==> src/rtl/instruction_fetch_stage_if.sv <==
// Instruction-memory request/response bus between the fetch stage and instruction memory.
// Requests use a valid/ready handshake; responses are single-cycle pulses that cannot be back-pressured.
interface instruction_fetch_stage_if;
  logic        imem_req_valid;
  logic [31:0] imem_req_addr;
  logic        imem_req_ready;
  logic        imem_resp_valid;
  logic [31:0] imem_resp_data;

  modport master (
    output imem_req_valid, imem_req_addr,
    input  imem_req_ready, imem_resp_valid, imem_resp_data
  );

  modport slave (
    input  imem_req_valid, imem_req_addr,
    output imem_req_ready, imem_resp_valid, imem_resp_data
  );
endinterface

==> src/rtl/instruction_fetch_stage.sv <==
// Instruction-fetch stage: one outstanding imem request, a two-entry output/pending buffer,
// stall hold, and full-flush redirect that drains any response still in flight.
module instruction_fetch_stage #(
  parameter logic [31:0] RESET_PC = 32'h0000_0000
) (
  input  logic                             clock,
  input  logic                             reset,
  input  logic                             stall,
  input  logic                             redirect_enable,
  input  logic [31:0]                      redirect_target,
  instruction_fetch_stage_if.master        imem,
  output logic                             if_valid,
  output logic [31:0]                      if_program_counter,
  output logic [31:0]                      if_instruction
);

  typedef enum logic [1:0] {S_REQ, S_WAIT, S_DRAIN} state_t;

  state_t      state;
  logic [31:0] fetch_pc;
  logic [31:0] req_pc;
  logic        out_valid;
  logic [31:0] out_pc;
  logic [31:0] out_instr;
  logic        pend_valid;
  logic [31:0] pend_pc;
  logic [31:0] pend_instr;
  logic        drop;

  logic handshake;
  logic consume;
  logic deliver;
  logic in_flight;

  // Request is masked while reset is held so every output reads 0 during reset.
  assign imem.imem_req_valid = reset && (state == S_REQ) && !pend_valid;
  assign imem.imem_req_addr  = fetch_pc;

  assign handshake = imem.imem_req_valid && imem.imem_req_ready;
  assign consume   = out_valid && !stall;
  assign deliver   = (state == S_WAIT) && imem.imem_resp_valid;
  assign in_flight = handshake || ((state != S_REQ) && !imem.imem_resp_valid);

  assign if_valid           = out_valid;
  assign if_program_counter = out_valid ? out_pc    : '0;
  assign if_instruction     = out_valid ? out_instr : '0;

  always_ff @(posedge clock or negedge reset) begin
    if (!reset) begin
      state      <= S_REQ;
      fetch_pc   <= RESET_PC;
      req_pc     <= '0;
      out_valid  <= 1'b0;
      out_pc     <= '0;
      out_instr  <= '0;
      pend_valid <= 1'b0;
      pend_pc    <= '0;
      pend_instr <= '0;
      drop       <= 1'b0;
    end else if (redirect_enable) begin
      out_valid  <= 1'b0;
      out_pc     <= '0;
      out_instr  <= '0;
      pend_valid <= 1'b0;
      pend_pc    <= '0;
      pend_instr <= '0;
      fetch_pc   <= redirect_target;
      // A response still owed by memory must be swallowed before the new stream starts.
      if (in_flight) begin
        state <= S_DRAIN;
        drop  <= 1'b1;
      end else begin
        state <= S_REQ;
        drop  <= 1'b0;
      end
    end else begin
      case (state)
        S_REQ: begin
          if (handshake) begin
            req_pc   <= fetch_pc;
            fetch_pc <= fetch_pc + 32'd4;
            state    <= S_WAIT;
          end
        end
        S_WAIT: begin
          if (imem.imem_resp_valid) state <= S_REQ;
        end
        S_DRAIN: begin
          if (imem.imem_resp_valid && drop) begin
            drop  <= 1'b0;
            state <= S_REQ;
          end
        end
        default: state <= S_REQ;
      endcase

      if (consume) begin
        out_valid  <= pend_valid;
        out_pc     <= pend_pc;
        out_instr  <= pend_instr;
        pend_valid <= 1'b0;
        pend_pc    <= '0;
        pend_instr <= '0;
      end

      // A consumed-and-refilled cycle lets the new word go straight to the output slot.
      if (deliver) begin
        if (!out_valid || (consume && !pend_valid)) begin
          out_valid <= 1'b1;
          out_pc    <= req_pc;
          out_instr <= imem.imem_resp_data;
        end else begin
          pend_valid <= 1'b1;
          pend_pc    <= req_pc;
          pend_instr <= imem.imem_resp_data;
        end
      end
    end
  end

endmodule
==> src/flat_wrapper.sv <==
// flat-port wrapper written by rule: the top's interface ports become plain ports
module instruction_fetch_stage_flat 
#(
  parameter logic [31:0] RESET_PC = 32'h0000_0000
)
  (clock, reset, stall, redirect_enable, redirect_target, if_valid, if_program_counter, if_instruction, imem_imem_req_valid, imem_imem_req_addr, imem_imem_req_ready, imem_imem_resp_valid, imem_imem_resp_data);
  instruction_fetch_stage_if imem_i ();
  input  logic clock;
  input  logic reset;
  input  logic stall;
  input  logic redirect_enable;
  input  logic [31:0] redirect_target;
  output logic if_valid;
  output logic [31:0] if_program_counter;
  output logic [31:0] if_instruction;
  output wire logic [$bits(imem_i.imem_req_valid)-1:0] imem_imem_req_valid;
  output wire logic [$bits(imem_i.imem_req_addr)-1:0] imem_imem_req_addr;
  input wire logic [$bits(imem_i.imem_req_ready)-1:0] imem_imem_req_ready;
  input wire logic [$bits(imem_i.imem_resp_valid)-1:0] imem_imem_resp_valid;
  input wire logic [$bits(imem_i.imem_resp_data)-1:0] imem_imem_resp_data;
  assign imem_imem_req_valid = imem_i.imem_req_valid;
  assign imem_imem_req_addr = imem_i.imem_req_addr;
  assign imem_i.imem_req_ready = imem_imem_req_ready;
  assign imem_i.imem_resp_valid = imem_imem_resp_valid;
  assign imem_i.imem_resp_data = imem_imem_resp_data;
  instruction_fetch_stage #(.RESET_PC(RESET_PC)) u_core (.clock(clock), .reset(reset), .stall(stall), .redirect_enable(redirect_enable), .redirect_target(redirect_target), .imem(imem_i), .if_valid(if_valid), .if_program_counter(if_program_counter), .if_instruction(if_instruction));
endmodule
==> config.mk <==
export PLATFORM = asap7
export DESIGN_NAME = instruction_fetch_stage_flat
export DESIGN_NICKNAME = d
export VERILOG_FILES = /design/src/rtl/instruction_fetch_stage_if.sv /design/src/rtl/instruction_fetch_stage.sv /design/src/flat_wrapper.sv
export SDC_FILE = /design/constraint.sdc
export NUM_CORES = 1
export LEC_CHECK = 0
export BUFFER_PORTS_ARGS = -buffer_cell BUFx4_ASAP7_75t_R
export CORE_ASPECT_RATIO = 1.25
export CORE_UTILIZATION = 26
export CORNER = WC
export CTS_CLUSTER_DIAMETER = 5
export DETAILED_ROUTE_END_ITERATION = 8
export PLACE_DENSITY = 0.52
export SYNTH_ARGS = -nofsm -noshare
export SYNTH_HDL_FRONTEND = slang
export SYNTH_SLANG_ARGS = --single-unit
==> constraint.sdc <==
# times in ps, capacitances in fF
create_clock -name clock -period 400 [get_ports clock]
set_clock_uncertainty 15 [all_clocks]
set_input_delay 80 -clock clock [delete_from_list [all_inputs] [get_ports clock]]
set_output_delay 80 -clock clock [all_outputs]
set_load 0.5 [all_outputs]
==> impl_results.md <==
* Core area at ~610 um^2
* Initial core utilization at about a quarter
* Avg Inst Size Synth at around 0.14 um^2
* Post-layout minimum cycle time at between 400 and 500 ps
* Sequential share of power at between 30% and 40%
* Max incr delay on CP at ~94 ps
* Pwr dens at about 4800 nW/um^2
* Clk sinks at approximately 200
* Synth unique cells at 33
* Nature of the critical path endpoint: primary output
* M2 wire length at 1.80 mm
* Startpoint types: flop
* Worst-path maximum fanout at 8
* Die Span Y at 29.8 um
* Clock Latency Late Sink at roughly 120 ps
* HP Class: input pin to flop
* Per-cell routed wire length at between 2 and 3 um
* Placer Congestion at between 0.5 and 0.6
* Cell row count at ~100
* CTS H-tree lvls at 4
* Hold path endpoint: u_core.imem.imem_req_addr[27]$_DFFE_PN0P_
* Fin crit share at 123%
* Comb pwr share at between 20% and 30%
* Required @ worst endpoint at a little over 300 ps
* Synth Instances at between 1000 and 1500
* Final nets at 1815
* Die Area at slightly above 700 um^2
* Setup_tns at -11246 ps
* Seq/Total Area, Yosys at about 46%
* Arrival time worst endpoint at ~400 ps
* Layout cell share with drive strength beyond 1 at around 50%
* Remaining DRCs at 0
* CP Class: flop to primary output
* Via count at around 13000
* Remaining antenna violation count after routing at 0
* Max-cap violations at 0
* Sw Ratio at approximately a third
* Worst path bufs/invs at 5
* Internal reg-to-reg setup slack at -52 ps
* Pre-CTS setup slack at -55.1 ps
* M3 Wirelength at approximately 2.7 mm
* PortBufs at 167
* Number of global-route vias before repair at roughly 12000
* Clock network power share at roughly two fifths
* Clk slew on worst S/H paths at about 22 ps
* CTS tree: built
* Final hold viol count at 0
* Buffer type at the clock tree root: BUFx8
* Pins Over Slew Limit at 0
* Io pins at 168
* Asr flop ratio synth at between 90% and 100%
* Failing checks: setup timing
* Internal at just under 800 uW
* Status: complete, but fails checks
* NetSw at 376 uW
* Most frequent CP cell: BUFx6f
* RSZ-0062 raised after global routing: yes
* Hold Path Cell Cnt at 3
* M4 Wirelength at approximately 380 um
* Synthesized area at roughly 160 um^2
* Final setup fails at 264
* P_leak at between 3 and 4 uW
* Prevailing post-synth register cell: DFFASRHQNx1
* Flops & latches, synth at around 200
* Worst setup margin at -92.2 ps
* Via/cell ratio at 6.72
* Worst path top cell family by delay: buffers and inverters
* DRT Pass-1 Iters at 4
* Yosys warning count at 1
* Dpl hpwl at 2.89 mm
* GRT Util Overall at under 10%
* Starting DRC count in detailed routing at 326
* Reg2reg path depth at 8
* CTS buffer count at 17
* RR Startpoint: u_core.state[0]$_DFFE_PN0P_
* CTS Buffer Depth at 2
* Global-route wire length before repair at around 6.9 mm
* Worst R2R End: u_core.pend_pc[6]$_DFF_PN0_
* Area growth syn-to-layout at 52.7%
* Diodes inserted at 0
* Slowest cell on the critical path: DFFASRHQNx1
* Max Fclk at ~2 GHz
* HP Start: redirect_target[27]
* Remaining global-route overflow at 0
* Worst IR Drop VDD at 0.00255 V
* Largest net degree at the start of global routing at 77
* Die width at around 24 um
* Slew headroom at approximately 6.4%
* Worst Max-Slew Pin Slew at 300 ps
* Total Routed Length at roughly 5 mm
* Crit-path cells: BUFx3 -> BUFx6f -> BUFx12f -> BUFx2 -> NOR2x2 -> BUFx6f
-- layer usage --
metal	GRT usage [%]	part of all wire, %
M2	17.2	36
M3	16.7	54
M4	2.48	7.7
M5	1.61	1.9
M6	0	0
M7	0	0
-- repair_timing --
action / in CTS / in global routing
setup endpoints to repair: 279 / 285
resized for setup: 360 / 268
hold endpoints to repair: 46 / 0
gates cloned: 30 / 29
setup buffers: 91 / 56
hold buffers: 46 / 0
pin swaps: 42 / 120
-- worst max path at each step --
stage               cells past startpoint                                         to                                       from
finish                                  6                     if_program_counter[15]                  u_core.if_valid$_DFF_PN0_
global route                            6                     if_program_counter[25]                  u_core.if_valid$_DFF_PN0_
CTS                                     6                     if_program_counter[23]                  u_core.if_valid$_DFF_PN0_
detailed placement                      6  u_core.imem.imem_req_addr[29]$_DFFE_PN0P_  u_core.imem.imem_req_addr[11]$_DFFE_PN0P_
global placement                        6  u_core.imem.imem_req_addr[29]$_DFFE_PN0P_  u_core.imem.imem_req_addr[11]$_DFFE_PN0P_
floorplan                               6  u_core.imem.imem_req_addr[22]$_DFFE_PN0P_  u_core.imem.imem_req_addr[11]$_DFFE_PN0P_
-- cells in the mapped netlist (2+ instances only) --
cell type	number	area share (%)
AO221x1	32	2.9
BUFx2	94	4.3
INVx2	2	0.073
AND2x2	27	1.5
INVx1	68	1.8
XNOR2x1	10	1.1
NOR3x1	2	0.20
AOI21x1	65	4.7
DFFASRHQNx1	197	46
BUFx3	8	0.44
NAND2x1	105	5.7
XNOR2x2	13	1.3
OR5x1	6	0.44
AO21x2	4	0.25
AND3x1	38	2.1
AO21x1	30	1.6
OR3x1	115	6.3
OA211x2	33	2.4
AND4x1	2	0.13
OR4x1	17	1.1
OA21x2	133	8.4
AO22x2	2	0.18
NOR2x1	105	5.7
OR2x2	4	0.22
-- cell type report --
| cell class | count | area (um^2) |
|---|---|---|
| Sequential cell | 197 | 74.7 |
| Multi-Input combinational cell | 754 | 81.4 |
| Inverter | 70 | 4.08 |
| Tie cell | 197 | 8.62 |
| Clock buffer | 20 | 5.79 |
| Clock inverter | 12 | 1.75 |
| Tap cell | 204 | 5.95 |
| Fill cell | 2896 | 366 |
| Timing Repair Buffer | 508 | 63.4 |
-- worst min-delay path: stages --
cell and delay [ps]:
BUFx4 34, AND2x2 29, AO21x1 27
-- cell usage in the layout (no fill, tap or decap), types with 6 or more instances in the layout --
cell type and instances:
BUFx3 65, BUFx16f 16, XNOR2x1 10, OA211x2 33
BUFx12f 64, INVx5 6, AND2x2 27, OR4x1 17
INVx4 11, NAND2x2 39, NOR2x2 50, BUFx4f 26
BUFx4 92, INVx3 13, TIEHIx1 197, AND3x1 36
OR5x1 6, DFFASRHQNx1 197, AO21x1 29, NOR2x1 56
NAND2x1 69, BUFx2 132, XNOR2x2 13, AOI21x1 65
BUFx6f 126, OR3x1 114, INVx2 9, AO221x1 32
OA21x2 133, INVx1 37
-- kinds of logic (layout without fill, tap and decap cells) --
| logic type | Yosys count | in the layout | synth area share, % |
|---|---|---|---|
| compound gates | 303 | 303 | 20.9 |
| simple gates | 424 | 428 | 23.6 |
| xor+xnor | 23 | 23 | 2.38 |
| buf+inv | 173 | 610 | 6.71 |
| flops | 197 | 197 | 46.4 |
| other cells | 1 | 197 | 0.0272 |
-- stage by stage --
step	std cells	power, uW	hold WS (ps)	utilization, %	area [um^2]
2_1_floorplan	1317	553	36.8	-	171
3_3_place_gp	1700	629	84.8	32.1	196
3_5_place_dp	1700	629	83.5	32.1	196
4_1_cts	1898	1150	1.20	37.5	229
5_1_grt	1962	1210	1.18	40.2	246
6_report	1962	1170	10.9	40.2	246
-- sequential cells by signal (all words and copies together) (netlist names) --
name and flops:
u_core.imem.imem_req_addr 32, u_core.out_instr 32, u_core.out_pc 32, u_core.pend_instr 32, u_core.pend_pc 32, u_core.req_pc 32
u_core.state 2, u_core.drop 1, u_core.if_valid 1, u_core.pend_valid 1
-- power groups by stage --
stage / sequential, uW / clock [uW] / combinational, uW
3_3_place_gp: 407 / 0 / 221
4_1_cts: 401 / 476 / 278
3_5_place_dp: 407 / 0 / 222
5_1_grt: 407 / 493 / 314
2_1_floorplan: 401 / 0 / 152
6_report: 403 / 467 / 299
Note: power is estimated with default switching activity, not from simulation.
